### src/rtl/fp64_pkg.sv
// +----------------------------------------------------------------------+
// | fp64_pkg                                                             |
// | Shared binary64 field widths, bias and field-slice helpers.          |
// | Revision: 1.0                                                        |
// +----------------------------------------------------------------------+
`default_nettype none

package fp64_pkg;

   localparam int FP64_EXP_W  = 11;
   localparam int FP64_FRAC_W = 52;
   localparam int FP64_BIAS   = 1023;
   localparam int EXP_MAX     = (1 << FP64_EXP_W) - 1;

   function automatic logic fp64_sign(input logic [63:0] x);
      return x[FP64_EXP_W + FP64_FRAC_W];
   endfunction

   function automatic logic [FP64_EXP_W-1:0] fp64_exp(input logic [63:0] x);
      return x[FP64_EXP_W + FP64_FRAC_W - 1 : FP64_FRAC_W];
   endfunction

   function automatic logic [FP64_FRAC_W-1:0] fp64_frac(input logic [63:0] x);
      return x[FP64_FRAC_W-1:0];
   endfunction

endpackage

`default_nettype wire

### src/rtl/div_step_restoring.sv
// +----------------------------------------------------------------------+
// | div_step_restoring                                                   |
// | One restoring-division step: quotient bit and shifted remainder.     |
// | Revision: 1.0                                                        |
// +----------------------------------------------------------------------+
`default_nettype none

module div_step_restoring #(
   parameter int WIDTH = 55
) (
   input  logic [WIDTH-1:0] i_rem,
   input  logic [WIDTH-1:0] i_div,
   output logic [WIDTH-1:0] o_rem_next,
   output logic             o_q_bit
);

   assign o_q_bit    = (i_rem >= i_div);
   // The bit shifted out is always zero: after a restore the remainder is below the divisor.
   assign o_rem_next = (o_q_bit ? (i_rem - i_div) : i_rem) << 1;

endmodule

`default_nettype wire

### src/rtl/div_fp64_seq.sv
// +----------------------------------------------------------------------+
// | div_fp64_seq                                                         |
// | Iterative binary64 divider, one restoring quotient bit per cycle.    |
// | Revision: 1.0                                                        |
// +----------------------------------------------------------------------+
`default_nettype none

module div_fp64_seq
   import fp64_pkg::*;
#(
   parameter int EXP_W  = FP64_EXP_W,
   parameter int FRAC_W = FP64_FRAC_W,
   parameter int BIAS   = FP64_BIAS
) (
   input  logic        I_clk,
   input  logic        I_rst,
   input  logic        I_valid,
   output logic        O_ready,
   input  logic [63:0] I_a,
   input  logic [63:0] I_b,
   output logic        O_valid,
   input  logic        I_ready,
   output logic [63:0] O_result,
   output logic        O_over_flow,
   output logic        O_div_by_zero
);

   localparam int          c_EW       = EXP_W + 2;
   localparam int          c_QW       = FRAC_W + 2;
   localparam int          c_RW       = FRAC_W + 3;
   localparam logic [5:0]  c_CNT_INIT = 6'(FRAC_W + 1);

   typedef enum logic [1:0] {
      IDLE = 2'd0,
      CALC = 2'd1,
      DONE = 2'd2
   } state_t;

   state_t            r_state;
   logic              r_valid;
   logic              r_special;
   logic              r_sign;
   logic [c_EW-1:0]   r_exp;
   logic [c_RW-1:0]   r_rem;
   logic [c_RW-1:0]   r_div;
   logic [c_QW-1:0]   r_q;
   logic [5:0]        r_cnt;
   logic [63:0]       r_result;
   logic              r_ovf;
   logic              r_dbz;

   logic [EXP_W-1:0]  w_a_exp;
   logic [EXP_W-1:0]  w_b_exp;
   logic [FRAC_W-1:0] w_a_frac;
   logic [FRAC_W-1:0] w_b_frac;
   logic              w_sign;
   logic              w_b_zero;
   logic [c_EW-1:0]   w_exp_init;
   logic [c_RW-1:0]   w_rem_next;
   logic              w_q_bit;
   logic              w_norm_hi;
   logic [FRAC_W-1:0] w_frac_fin;
   logic [c_EW-1:0]   w_exp_fin;
   logic              w_ovf;

   assign w_a_exp    = fp64_exp(I_a);
   assign w_b_exp    = fp64_exp(I_b);
   assign w_a_frac   = fp64_frac(I_a);
   assign w_b_frac   = fp64_frac(I_b);
   assign w_sign     = fp64_sign(I_a) ^ fp64_sign(I_b);
   assign w_b_zero   = (w_b_exp == '0) && (w_b_frac == '0);
   // Two's-complement wrap in c_EW bits keeps the exponent signed.
   assign w_exp_init = {2'b00, w_a_exp} - {2'b00, w_b_exp} + c_EW'(BIAS);

   div_step_restoring #(
      .WIDTH (c_RW)
   ) u_step (
      .i_rem      (r_rem),
      .i_div      (r_div),
      .o_rem_next (w_rem_next),
      .o_q_bit    (w_q_bit)
   );

   // Quotient lies in (0.5, 2): a clear top bit means one extra left shift.
   assign w_norm_hi  = r_q[c_QW-1];
   assign w_frac_fin = w_norm_hi ? r_q[c_QW-2:1] : r_q[c_QW-3:0];
   assign w_exp_fin  = w_norm_hi ? r_exp : (r_exp - c_EW'(1));
   assign w_ovf      = |w_exp_fin[c_EW-1:EXP_W];

   always_ff @(posedge I_clk) begin
      if (I_rst) begin
         r_state   <= IDLE;
         r_valid   <= 1'b0;
         r_special <= 1'b0;
         r_sign    <= 1'b0;
         r_exp     <= '0;
         r_rem     <= '0;
         r_div     <= '0;
         r_q       <= '0;
         r_cnt     <= '0;
         r_result  <= '0;
         r_ovf     <= 1'b0;
         r_dbz     <= 1'b0;
      end else begin
         case (r_state)
            IDLE: begin
               if (I_valid) begin
                  r_sign    <= w_sign;
                  r_ovf     <= 1'b0;
                  r_dbz     <= 1'b0;
                  r_special <= 1'b1;
                  if (w_b_zero) begin
                     r_result <= {w_sign, {EXP_W{1'b1}}, {FRAC_W{1'b0}}};
                     r_dbz    <= 1'b1;
                     r_state  <= DONE;
                  end else if (w_a_exp == '0) begin
                     r_result <= {w_sign, {(EXP_W + FRAC_W){1'b0}}};
                     r_state  <= DONE;
                  end else begin
                     r_special <= 1'b0;
                     r_exp     <= w_exp_init;
                     r_rem     <= {2'b00, 1'b1, w_a_frac};
                     r_div     <= {2'b00, 1'b1, w_b_frac};
                     r_q       <= '0;
                     r_cnt     <= c_CNT_INIT;
                     r_state   <= CALC;
                  end
               end
            end
            CALC: begin
               r_rem <= w_rem_next;
               r_q   <= {r_q[c_QW-2:0], w_q_bit};
               r_cnt <= r_cnt - 6'd1;
               if (r_cnt == '0) begin
                  r_state <= DONE;
               end
            end
            DONE: begin
               // First DONE cycle publishes the result; later cycles wait for the consumer.
               if (!r_valid) begin
                  r_valid <= 1'b1;
                  if (!r_special) begin
                     r_result <= {r_sign, w_exp_fin[EXP_W-1:0], w_frac_fin};
                     r_ovf    <= w_ovf;
                  end
               end else if (I_ready) begin
                  r_valid <= 1'b0;
                  r_state <= IDLE;
               end
            end
            default: begin
               r_state <= IDLE;
            end
         endcase
      end
   end

   assign O_ready       = (r_state == IDLE);
   assign O_valid       = r_valid;
   assign O_result      = r_result;
   assign O_over_flow   = r_ovf;
   assign O_div_by_zero = r_dbz;

endmodule

`default_nettype wire

### config.mk
export PLATFORM = ihp-sg13g2
export DESIGN_NAME = div_fp64_seq
export DESIGN_NICKNAME = d
export VERILOG_FILES = /design/src/rtl/fp64_pkg.sv /design/src/rtl/div_step_restoring.sv /design/src/rtl/div_fp64_seq.sv
export SDC_FILE = /design/constraint.sdc
export NUM_CORES = 1
export LEC_CHECK = 0
export BUFFER_PORTS_ARGS = -buffer_cell sg13g2_buf_2
export CORE_MARGIN = 20
export CORE_UTILIZATION = 61
export DETAILED_ROUTE_END_ITERATION = 12
export PLACE_DENSITY_LB_ADDON = 0.2
export SYNTH_ARGS = -nofsm -noshare
export SYNTH_HDL_FRONTEND = slang
export SYNTH_SLANG_ARGS = --single-unit
### constraint.sdc
create_clock -name I_clk -period 2.2 [get_ports I_clk]
set_input_delay 0.22 -clock I_clk [delete_from_list [all_inputs] [get_ports I_clk]]
set_output_delay 0.22 -clock I_clk [all_outputs]
set_load 0.05 [all_outputs]
== Yosys cells after proc, flatten, opt, wreduce, memory -nomap -nowiden ==
Cells that the tools add are included.

* $add $sub $neg: 5
* Order comparisons: 1
* Equal/unequal tests: 11
* Multiplexer cells: 37
* Bitwise logic cells: 3
* Reductions and logical operators: 15

{| class="wikitable"
|+ Operator list
! kind !! number
|-
| $mux 64 || 5
|-
| $mux 54 || 4
|-
| $mux 55 || 3
|-
| $pmux 64 s2 || 1
|-
| $pmux 55 s2 || 1
|-
| $pmux 54 s2 || 1
|-
| $ge 55x53->1 || 1
|-
| $sub 54x53->54 || 1
|-
| $logic_not 52->1 || 1
|-
| $mux 52 || 1
|-
| $logic_not 11->1 || 2
|-
| $mux 6 || 3
|-
| $ne 2x2->1 const B || 8
|-
| $reduce_and 4->1 || 4
|-
| $add 12x11->13 const B || 1
|-
| $mux 13 || 1
|-
| $sub 13x1->13 const B || 1
|-
| $mux 2 || 6
|-
| $pmux 6 s2 || 1
|-
| $sub 11x11->12 || 1
|-
| $mux 1 || 8
|-
| $logic_not 6->1 || 1
|-
| $pmux 2 s3 || 1
|-
| $sub 6x1->6 const B || 1
|-
| 12 further kinds || 14
|}

* Flip-flop bits (word level): 252
* Input bits: 132
* Output and inout port bits: 68
* Word-level logic and storage cells: 84

== Logic depth before layout (Yosys ltp) ==
Gate-level depths: netlist of run 1.

* Word-level depth: 6
* Gate-level depth with buffers: 20
* Depth with buffers taken out: 12

== By module ==
A second synthesis of run 1 with hierarchy kept.

* Cells, all modules: 2236
* Area, all modules: 31362.9 um2

{| class="wikitable"
|+ By module, submodules not included
! module !! instances !! cells each !! area an instance (um2) !! sequential area each (um2)
|-
| div_fp64_seq || 1 || 1488 || 23351.0 || 12345.2
|-
| div_step_restoring || 1 || 748 || 8012.0 || 0.0
|}

== Worst setup path before layout of run 1 ==
Ideal clock, no wire load.

* Path kind: reg2reg
* Start: register r_rem[17]
* End: register r_rem[53]
* Setup time: 128 ps
* Data arrival time: 1875 ps
* Data required time: 2072 ps
* Setup slack: 198 ps
* Stages on the path, launching flop included: 20
* Buffers on the path: 8
* Period minus slack after synthesis: 2002 ps
* Path through: dfrbpq_1 buf_8 nand2b_1 buf_8 o21ai_1 buf_2 or4_1 buf_2 nor3_2 o21ai_1 buf_4 a21o_1 buf_4 a21oi_2 a21o_2 buf_8 buf_8 nand4_1 xor2_1 o21ai_1

* Longest elaborated chain between the ends: 3
* Elaborated cells on any way between the ends: 4
* Classes of those cells: add/sub (1); order compare (1); mux (2)

{| class="wikitable"
|+ RTL lines
! element !! RTL line !! text
|-
| from (decl) || div_fp64_seq.sv:44 || <nowiki>logic [c_RW-1:0] r_rem;</nowiki>
|-
| from (signal assigned) || div_fp64_seq.sv:122 || <nowiki>r_rem <= {2'b00, 1'b1, w_a_frac};</nowiki>
|-
| from (signal assigned) || div_fp64_seq.sv:131 || <nowiki>r_rem <= w_rem_next;</nowiki>
|-
| $sub 54x53->54 or $ge 55x53->1 (tied branches) || div_step_restoring.sv:19, div_step_restoring.sv:17 ||
|-
| $mux 54 (*) || div_step_restoring.sv:19 || <nowiki>assign o_rem_next = (o_q_bit ? (i_rem - i_div) : i_rem) << 1;</nowiki>
|-
| $pmux 55 s2 (*) || div_fp64_seq.sv:105 || <nowiki>case (r_state)</nowiki>
|}

Mark *: on every way between the ends. The rest lies on a longest branch, timed or not.
A chain may end at the register's enable or synchronous reset.

== Worst setup path in the final report of run 1 ==
* Start: register r_div[1]
* End: register r_rem[31]

* Longest elaborated chain between the ends: 3
* Elaborated cells on any way between the ends: 4
* Classes of those cells: add/sub (1); order compare (1); mux (2)

{| class="wikitable"
|+ RTL lines
! element !! RTL line !! text
|-
| from (decl) || div_fp64_seq.sv:45 || <nowiki>logic [c_RW-1:0] r_div;</nowiki>
|-
| from (signal assigned) || div_fp64_seq.sv:123 || <nowiki>r_div <= {2'b00, 1'b1, w_b_frac};</nowiki>
|-
| $sub 54x53->54 or $ge 55x53->1 (tied branches) || div_step_restoring.sv:19, div_step_restoring.sv:17 ||
|-
| $mux 54 (*) || div_step_restoring.sv:19 ||
|-
| $pmux 55 s2 (*) || div_fp64_seq.sv:105 ||
|}

Marked as above.

==> key figures, run 1 <==
Run status
  • Status: finished clean

Critical path
  • Crit. End Element: register
  • Critical Path RT: roughly 2.4 ns
  • Maximum fanout along the worst path: 4
  • Crit start category: register
  • Crit path launch: r_div[1]$_SDFFE_PP0P_
  • WS Path Type: reg2reg
  • Crit path largest cell delay: between 0.15 and 0.2 ns
  • Worst Reg-to-Reg Cells: 14
  • Slowest-stage cell, CP: dfrbpq_2
  • Worst EP arrival: 2.33 ns
  • Cell breakdown of the critical path: nand2b_2, a221oi_1, o21ai_1, a21o_1, o21ai_1, buf_2, a21o_1, buf_1, a21o_2, a21oi_2, a221oi_1, nand4_1, and3_1, or3_1
  • Reg-to-Reg Start: r_div[1]$_SDFFE_PP0P_

Timing
  • Clk_skew: ~0.018 ns
  • F_max: around 470 MHz
  • Final period util: between 90% and 100%
  • Least-Margin Pin Slew: just over 0.4 ns
  • Setup ws final: 0.0557 ns
  • Hold_ws: between 0.09 and 0.1 ns
  • Slew HR: between 80% and 90%
  • Final setup TNS: 0 ns
  • Hold Vio Cnt, Final: 0
  • RSZ-0062 raised after global routing: true
  • Tmin final: 2.14 ns
  • Setup-failing EPs final: 0
  • Max-fanout violation count: 0
  • Slew Limit Fails: 0

Min path
  • Hold_sp: I_b[32]
  • Hold Crit Depth: 3
  • HP Class: in2reg

Route
  • ANT nets after route: 0
  • First-pass detailed-route iteration total: 4
  • DRT iter0 DRCs: 966
  • Remaining DRCs: 0
  • Vias per inst: 6.09
  • Routed len/inst: between 20 and 30 µm
  • Drt total wl: 71500 µm
  • Vias: 17300

Synth
  • Post-synth top flop: dfrbpq_1
  • Mapped Area: ~32000 µm²
  • Mean Syn Cell Area: 14.0 µm²
  • Post-synthesis cell count: 2293
  • Synth cell types: 43
  • Sequential fraction of the synthesis area: 38.5%
  • Flops & latches, synth: between 200 and 300
  • Yosys Warn Count: 1

Run
  • Max_cap viols: 0

CTS
  • H-Tree Depth: 3
  • Clock latency on the worst-skew pair: 0.30 ns
  • Clock sinks: about 250
  • TritonCTS Buffers: around 40
  • CTS max path bufs: 3
  • Hold_buf cts: 0
  • Root Driver: buf_8
  • Clk pin slew, worst setup/hold paths: roughly 0.030 ns
  • CTS tree: done

Global route
  • Largest net degree at the start of global routing: 9
  • Initial antenna violation count: 0
  • Vias in the first global route: 17000
  • First-pass GRT wire length: around 110000 µm
  • Global route overflow: 0
  • GRT Total Usage: 12.6%

Floorplanning
  • IO Count: 200
  • # rows: 59
  • Die W: 269 µm
  • Die Y: 269 µm
  • Starting density of the core: 62.7%
  • Die ar.: between 70000 and 80000 µm²
  • Tap cell count: 0
  • Core box area: 51100 µm²

Final layout
  • Final non-filler cell area: 37500 µm²
  • Area growth from synthesis to layout: 16.9%
  • Footprint of the multi-input gates: 16500 µm²
  • Most common cell after layout, fill and taps aside: a21oi_1
  • Final core occ: about three quarters
  • Nets: 2968
  • Diodes inserted: 0
  • Fraction of layout cells with a size suffix above 1: 14.5%
  • Post-Layout Cell Count: 2835
  • Most frequent cells in the layout: a21oi_1 (281), tiehi (252), dfrbpq_1 (247)
  • Fillers: roughly 2500
  • FF/Latch Area: 12400 µm²

Placed design
  • Detail Placement HPWL: 57200 µm
  • Buffers on Ports: 199
  • Place WS: approximately 0.007 ns
  • RD Place Congestion: 0.557
  • Placed cells: around 2800
  • Cell Area, Placed: 35500 µm²

Power and ir drop
  • Pwr per Cell Area: approximately 420 nW/µm²
  • Total Power: 15.8 mW
  • Max IR drop VDD: between 15 and 20 mV
  • LEAKAGE: 1050 nW
-- report_power, final --
part / switching [mW] / total [mW] / internal, mW
Combinational: 2.83 / 5.05 / 2.22
Clock: 1.39 / 3.80 / 2.42
Sequential: 0.293 / 6.98 / 6.69
-- Yosys cell counts (all sizes together), types with 23 or more instances --
cell | count | area (µm²)
a22oi | 103 | 1120
nor2b | 131 | 1240
nand3 | 32 | 290
and3 | 23 | 292
buf | 267 | 2910
nand4 | 24 | 261
nand2 | 219 | 1600
inv | 76 | 417
a21oi | 293 | 2710
nor2 | 245 | 1830
nand2b | 92 | 873
dfrbpq | 252 | 12300
nor3 | 122 | 1140
xor2 | 27 | 392
nor4 | 39 | 490
o21ai | 122 | 1110
a21o | 27 | 347
and2 | 26 | 236
xnor2 | 78 | 1130
a221oi | 34 | 494
-- cell families (layout without fill, tap and decap cells) --
family | after synthesis | count (layout) | synth area share (%)
AND/OR/NAND/NOR | 1002 | 1002 | 27.6
AO/OA/AOI/OAI | 579 | 579 | 18.0
buffers and inverters | 343 | 634 | 10.4
flip-flops | 252 | 252 | 38.5
XOR/XNOR | 105 | 105 | 4.76
multiplexers | 11 | 11 | 0.623
other | 1 | 252 | 0.0227
-- area by class of cell --
type	instances	share of cell area (%)
Clock buffer	41	4.44
Inverter	76	1.11
Timing Repair Buffer	516	12.6
Clock inverter	1	0.0291
Multi-Input combinational cell	1697	43.9
Tie cell	252	4.88
Sequential cell	252	33.0
-- per-layer routing --
layer | vias up | track usage, % | routed length [µm]
Metal2 | 7832 | 31.3 | 36400
Metal5 | - | 0 | 106
Metal4 | 14 | 0.392 | 3710
Metal1 | 8810 | - | -
Metal3 | 604 | 19.9 | 31300
-- path summary, 6_finish.rpt --
path | to | slack [ns]
worst max-delay path | r_rem[31]$_SDFFE_PP0P_ | 0.06
worst min-delay path | r_div[32]$_SDFFE_PP0P_ | 0.1
worst max register to register | r_rem[31]$_SDFFE_PP0P_ | 0.06
worst min register to register | O_result[39]$_SDFFE_PP0P_ | 0.30
-- registers in the layout, indices dropped and copies added (netlist names) --
register and flops:
r_div 53, O_result 64, O_valid 1, r_cnt 6, r_sign 1, r_special 1, r_state 2, O_over_flow 1
r_q 54, O_div_by_zero 1, r_rem 55, r_exp 13
-- what timing repair did --
| item | CTS | global route |
|---|---|---|
| pin swaps | 1 | 39 |
| endpoints found under the setup margin | 1 | 49 |
| setup buffers | 1 | 28 |
| resized for setup | 0 | 28 |
-- critical path, delay by kind of cell, from the launching register on --
family                 cells  cell delay (ns)
flip-flops                 1             0.19
AND/OR/NAND/NOR            4             0.55
buffers and inverters      2             0.22
AO/OA/AOI/OAI              8             1.06
Power figures use the tool's default switching activity.
==> run 2: changes to the inputs <==
- ABC_AREA: unset -> 1
- CORE_UTILIZATION: 61 -> 60
- GPL_ROUTABILITY_DRIVEN: unset -> 0
- REMOVE_ABC_BUFFERS: unset -> 1
==> key figures, run 2 <==
CTS
  • Clk pin slew, worst setup/hold paths: 0.03 ns (about the same)
  • H-Tree Depth: 3 (unchanged)
  • TritonCTS Buffers: 41 (unchanged)
  • Clock sinks: 252 (unchanged)
  • Root Driver: buf_8
  • CTS tree: done
  • CTS max path bufs: 3 (unchanged)
  • Clock latency on the worst-skew pair: 0.30 ns (about the same)

Floorplanning
  • Die ar.: 66400 µm² (-8.3%)
  • Starting density of the core: 61.8% (-0.96 points)
  • Tap cell count: 0 (unchanged)
  • IO Count: 200 (unchanged)
  • Die Y: 258 µm (-4.3%)
  • Core box area: 46000 µm² (-9.9%)
  • Die W: 258 µm (-4.3%)
  • # rows: 56 (-5.1%)

Timing
  • Slew HR: 84.9% (+1.4 points)
  • Max-fanout violation count: 0 (unchanged)
  • Hold Vio Cnt, Final: 0 (unchanged)
  • Clk_skew: 0.0109 ns (-0.00760 ns)
  • Setup ws final: -0.955 ns (-1.01 ns)
  • Final setup TNS: -36.16 ns (-36.16 ns)
  • Final period util: 143% (+46 points)
  • Setup-failing EPs final: 55 (+55)
  • Least-Margin Pin Slew: 0.378 ns (-0.0352 ns)
  • Hold_ws: 0.104 ns (+0.00777 ns)
  • RSZ-0062 raised after global routing: true
  • F_max: 317 MHz (-32%)
  • Slew Limit Fails: 0 (unchanged)
  • Tmin final: 3.15 ns (+1.01 ns)

Synth
  • Simple-gate area share of the yosys netlist: 19.7% (-8.0 points)
  • Post-synth top flop: dfrbpq_1
  • XOR/XNOR Fraction of Synth Area: 3.27% (-1.5 points)
  • Mean Syn Cell Area: 13.4 µm² (-4.4%)
  • Post-synthesis compound-gate area fraction: 23.0% (+5.0 points)
  • Mapped Area: 28400 µm² (-11%)
  • Post-synthesis cell count: 2129 (-7.2%)
  • Largest family of logic cells by synthesized area: compound AO/OA/AOI/OAI gates
  • Synth area leader: dfrbpq_1
  • Synth area leaders: dfrbpq_1 (43%), a21oi_1 (12%), o21ai_1 (8.8%)
  • Most frequent cell after synthesis: a21oi_1
  • Synth cell types: 32 (-26%)
  • Yosys top cell area share: 43.4% (+4.9 points)
  • Mux cell area share after synthesis: 0% (-0.62 points)
  • Flops & latches, synth: 252 (unchanged)
  • Commonest cells in the netlist: a21oi_1 (363), inv_1 (285), o21ai_1 (275)
  • Sequential fraction of the synthesis area: 43.4% (+4.9 points)
  • Yosys Warn Count: 1 (unchanged)

Critical path
  • Cell family with most CP delay: buffers and inverters
  • Crit start category: register
  • Crit path top cell by count: buf_1
  • WS Path Type: reg2reg
  • Crit. End Element: register
  • Worst EP arrival: 3.32 ns (+0.99 ns)
  • Slowest-stage cell, CP: dfrbpq_2
  • Crit path largest cell delay: 0.19 ns (about the same)
  • CP bufs+invs: 29 (+27)
  • Critical Path RT: 2.37 ns (about the same)
  • Maximum fanout along the worst path: 2 (-2)

Placed design
  • Buffers on Ports: 199 (unchanged)
  • Place WS: -0.501 ns (-0.508 ns)
  • Detail Placement HPWL: 51800 µm (-9.5%)
  • Placed cells: 2776 (+0.43%)

Route
  • First-pass detailed-route iteration total: 5 (+1)
  • Drt total wl: 68500 µm (-4.3%)
  • Vias per inst: 5.81 (-4.6%)
  • Remaining DRCs: 0 (unchanged)
  • Routed len/inst: 23.5 µm (-7.0%)
  • ANT nets after route: 0 (unchanged)
  • Vias: 17000 (-1.7%)
  • DRT iter0 DRCs: 1259 (+30%)

Power and ir drop
  • Max IR drop VDD: 10.4 mV (-35%)
  • Pwr per Cell Area: 438 nW/µm² (+3.5%)
  • LEAKAGE: 833 nW (-21%)

Global route
  • Largest net degree at the start of global routing: 9 (unchanged)
  • Global route overflow: 0 (unchanged)
  • Initial antenna violation count: 0 (unchanged)
  • First-pass GRT wire length: 104000 µm (-6.2%)
  • Vias in the first global route: 16200 (-4.7%)
  • GRT Total Usage: 13.0% (+0.40 points)

Run status
  • Failing checks: negative setup slack
  • Status: complete, but fails checks

Final layout
  • Post-Layout Cell Count: 2919 (+3.0%)
  • Area growth from synthesis to layout: 29.3%
  • Most common cell after layout, fill and taps aside: buf_1
  • Diodes inserted: 0 (unchanged)
  • Nets: 3052 (+2.8%)
  • Most frequent cells in the layout: buf_1 (348), a21oi_1 (326), inv_1 (285)
  • Fraction of layout cells with a size suffix above 1: 15.6% (+1.1 points)
  • Largest register FFs: 64 (unchanged)

Min path
  • HP Class: in2reg

Run
  • Max_cap viols: 0 (unchanged)
-- run 2: cell families (layout without fill, tap and decap cells) --
kind of cell | Yosys count | count (layout)
flops | 252 | 252
buf+inv | 421 | 960
other cells | 1 | 252
simple gates | 686 | 686
xor+xnor | 64 | 64
compound gates | 705 | 705
-- run 2: metal layers --
| layer | track usage, % | routed length, µm | vias to the layer above |
|---|---|---|---|
| Metal5 | 0 | 43 | - |
| Metal1 | - | - | 8522 |
| Metal2 | 34.8 | 36000 | 7572 |
| Metal4 | 0.742 | 5730 | 9 |
| Metal3 | 18.3 | 26700 | 858 |
-- run 2: tightest hold or removal path: cells and delay by family --
| kind | cells | cell delay (ns) |
|---|---|---|
| AOI/OAI and AO/OA | 1 | 0.05 |
| buffers and inverters | 2 | 0.09 |
-- run 2: path summary, 6_finish.rpt --
kind,from,to,slack (ns),cells after the start
min reg2reg,r_special$_SDFFE_PP0P_,r_special$_SDFFE_PP0P_,0.29,2
max,r_rem[1]$_SDFFE_PP0P_,r_rem[4]$_SDFFE_PP0P_,-0.95,37
min,I_b[10],r_div[10]$_SDFFE_PP0P_,0.10,3
max reg2reg,r_rem[1]$_SDFFE_PP0P_,r_rem[4]$_SDFFE_PP0P_,-0.95,37
-- run 2: power by group --
group / total (mW) / switching, mW / internal (mW)
clock: 3.79 / 1.37 / 2.42
sequential: 7.09 / 0.230 / 6.86
combinational: 5.21 / 2.97 / 2.24
-- run 2: repair_timing --
item                       CTS  global route
pin swaps                   11            21
resized for setup           60            44
setup endpoints to repair   55            60
hold buffers                 0             0
setup buffers               75            51
-- run 2: layout make-up --
| cell class | count | area [µm²] |
|---|---|---|
| Fill cell | 1963 | 9270 |
| Multi-Input combinational cell | 1455 | 13400 |
| Clock inverter | 1 | 10.9 |
| Tie cell | 252 | 1830 |
| Clock buffer | 41 | 1660 |
| Sequential cell | 252 | 12400 |
| Timing Repair Buffer | 629 | 5950 |
| Inverter | 289 | 1590 |
-- run 2: metrics by stage --
stage / utilization, % / power [mW] / area (µm²)
finish: 79.9 / 16.1 / 36800
global route: 79.9 / 16.7 / 36800
CTS: 78.9 / 15.6 / 36300
detailed placement: 73.2 / 11.3 / 33700
global placement: 73.2 / 11.1 / 33700
floorplan: - / 9.69 / 28800
==> run 3: changes to the inputs <==
- CORE_UTILIZATION: 60 -> 54
- SETUP_SLACK_MARGIN: unset -> 0.3
- clock period: 2.2 -> 2.77 ns (I/O delays scaled with it)
==> key figures, run 3 (synthesized netlist as in run 2, its figures left out) <==
Placed design
  • Placed cells: 2670 (-3.8%)
  • Detail Placement HPWL: 50400 µm (-2.7%)
  • Cell Area, Placed: 32700 µm² (-3.0%)
  • Buffers on Ports: 199 (unchanged)

CTS
  • CTS tree: done
  • CTS max path bufs: 3 (unchanged)
  • Clock sinks: 252 (unchanged)
  • TritonCTS Buffers: 41 (unchanged)
  • Clock latency on the worst-skew pair: 0.30 ns (about the same)
  • Root Driver: buf_8
  • H-Tree Depth: 3 (unchanged)
  • Clk pin slew, worst setup/hold paths: 0.03 ns (about the same)

Timing
  • Least-Margin Pin Slew: 0.509 ns (+0.131 ns)
  • Hold Vio Cnt, Final: 0 (unchanged)
  • Slew Limit Fails: 0 (unchanged)
  • Final setup TNS: -22.08 ns (+14.08 ns)
  • Tmin final: 3.82 ns (+0.666 ns)
  • Max-fanout violation count: 0 (unchanged)
  • RSZ-0062 raised after global routing: true
  • Setup-failing EPs final: 55 (unchanged)
  • F_max: 262 MHz (-17%)
  • Final period util: 138% (-5.5 points)
  • Clk_skew: 0.0115 ns (+0.000593 ns)
  • Setup ws final: -1.05 ns (-0.0963 ns)
  • Slew HR: 79.7% (-5.2 points)

Floorplanning
  • Tap cell count: 0 (unchanged)
  • Starting density of the core: 54.8% (-7.0 points)
  • Die Y: 269 µm (+4.6%)
  • Core box area: 51900 µm² (+13%)
  • Die ar.: 72600 µm² (+9.3%)
  • Die W: 269 µm (+4.6%)
  • IO Count: 200 (unchanged)
  • # rows: 60 (+7.1%)

Final layout
  • Most frequent cells in the layout: buf_1 (369), a21oi_1 (320), inv_1 (282)
  • Most common cell after layout, fill and taps aside: buf_1
  • Largest register FFs: 64 (unchanged)
  • Final core occ: 72.7% (-7.2 points)
  • Area growth from synthesis to layout: 32.7%
  • Post-Layout Cell Count: 2984 (+2.2%)
  • Fraction of layout cells with a size suffix above 1: 17.1% (+1.5 points)
  • Final non-filler cell area: 37700 µm² (+2.6%)
  • Nets: 3117 (+2.1%)
  • Diodes inserted: 0 (unchanged)

Critical path
  • Maximum fanout along the worst path: 2 (unchanged)
  • Crit path largest cell delay: 0.20 ns (about the same)
  • Crit. End Element: register
  • Cell family with most CP delay: buffers and inverters
  • Worst EP arrival: 3.99 ns (+0.67 ns)
  • Crit path top cell by count: buf_1
  • Slowest-stage cell, CP: dfrbpq_2
  • Critical Path RT: 2.94 ns (+0.57 ns)
  • Crit start category: register
  • WS Path Type: reg2reg
  • CP bufs+invs: 36 (+24%)

Power and ir drop
  • Total Power: 13.6 mW (-15%)
  • Sw frac: 29.1% (+0.68 points)
  • Internal power: 9.67 mW (-16%)
  • Clock power frac: 22.1% (-1.4 points)
  • Pwr per Cell Area: 361 nW/µm² (-17%)
  • Register share of total power: 41.4% (-2.7 points)
  • Max IR drop VDD: 7.74 mV (-25%)
  • Switch Pwr: 3.97 mW (-13%)
  • LEAKAGE: 1140 nW (+37%)
  • Comb pwr share: 36.5% (+4.1 points)

Route
  • DRT iter0 DRCs: 1196 (-5.0%)
  • Vias per inst: 5.94 (+2.3%)
  • Remaining DRCs: 0 (unchanged)
  • ANT nets after route: 0 (unchanged)
  • Vias: 17700 (+4.6%)
  • Drt total wl: 75400 µm (+10%)
  • First-pass detailed-route iteration total: 5 (unchanged)
  • Routed len/inst: 25.3 µm (+7.7%)

Global route
  • Initial antenna violation count: 0 (unchanged)
  • Largest net degree at the start of global routing: 9 (unchanged)
  • Global route overflow: 0 (unchanged)
  • Vias in the first global route: 15800 (-2.0%)
  • GRT Total Usage: 11.6% (-1.4 points)
  • First-pass GRT wire length: 103000 µm (-1.6%)

Run status
  • Failing checks: negative setup slack
  • Status: complete, but fails checks

Min path
  • HP Class: in2reg

Run
  • Max_cap viols: 0 (unchanged)
[run 3: cell types whose count changed in the layout (fill, tap and decap cells not counted), sizes merged]
cell and change:
buf +65
[run 3: layout make-up]
| class | instances | area, µm² |
|---|---|---|
| inverter | 289 | 1600 |
| clock inverter | 1 | 10.9 |
| sequential | 252 | 12400 |
| tie | 252 | 1830 |
| fill | 2426 | 14200 |
| clock buffer | 41 | 1660 |
| timing repair buffer | 694 | 6870 |
| multi-input combinational | 1455 | 13400 |
[run 3: repair_timing]
action,in CTS,in global routing
pin swaps,19,29
endpoints found under the hold margin,0,0
hold buffers,0,0
gates resized for setup,86,131
setup buffers,106,166
endpoints found under the setup margin,55,55
[run 3: final timing paths]
kind	slack (ns)	cells after the start	endpoint	startpoint
worst min-delay path	0.15	3	r_div[9]$_SDFFE_PP0P_	I_b[9]
worst min register to register	0.29	2	O_result[15]$_SDFFE_PP0P_	O_result[15]$_SDFFE_PP0P_
worst max register to register	-1.05	42	r_rem[2]$_SDFFE_PP0P_	r_rem[1]$_SDFFE_PP0P_
worst max-delay path	-1.05	42	r_rem[2]$_SDFFE_PP0P_	r_rem[1]$_SDFFE_PP0P_
[run 3: stage by stage]
step | hold slack [ns] | setup WS [ns]
finish | 0.148 | -1.05
floorplan | 0.269 | -1.12
global route | 0.114 | -1.22
CTS | 0.123 | 0.0206
global placement | 0.281 | -0.0124
detailed placement | 0.286 | -0.187
[run 3: worst register-to-register path: cells and delay by family (launching register included)]
family / cells / stage delay [ns]
AND/OR/NAND/NOR: 2 / 0.11
flip-flops: 1 / 0.20
buffers and inverters: 36 / 3.04
AO/OA/AOI/OAI: 3 / 0.22
XOR/XNOR: 1 / 0.12
[run 3: per-layer routing]
metal / GRT usage, % / wire length, µm / vias up
Metal2: 30.5 / 38700 / 8053
Metal4: 0.487 / 8010 / 22
Metal3: 16.9 / 28600 / 998
Metal1: - / - / 8661
Metal5: 0 / 133 / -
[run 3: power by group through the flow]
stage	registers (mW)	logic, mW	clock network, mW
floorplan	5.81	1.89	0
global route	5.67	5.29	3.16
finish	5.64	4.97	3.02
CTS	5.63	3.87	3.02
detailed placement	5.67	3.06	0
global placement	5.65	2.98	0
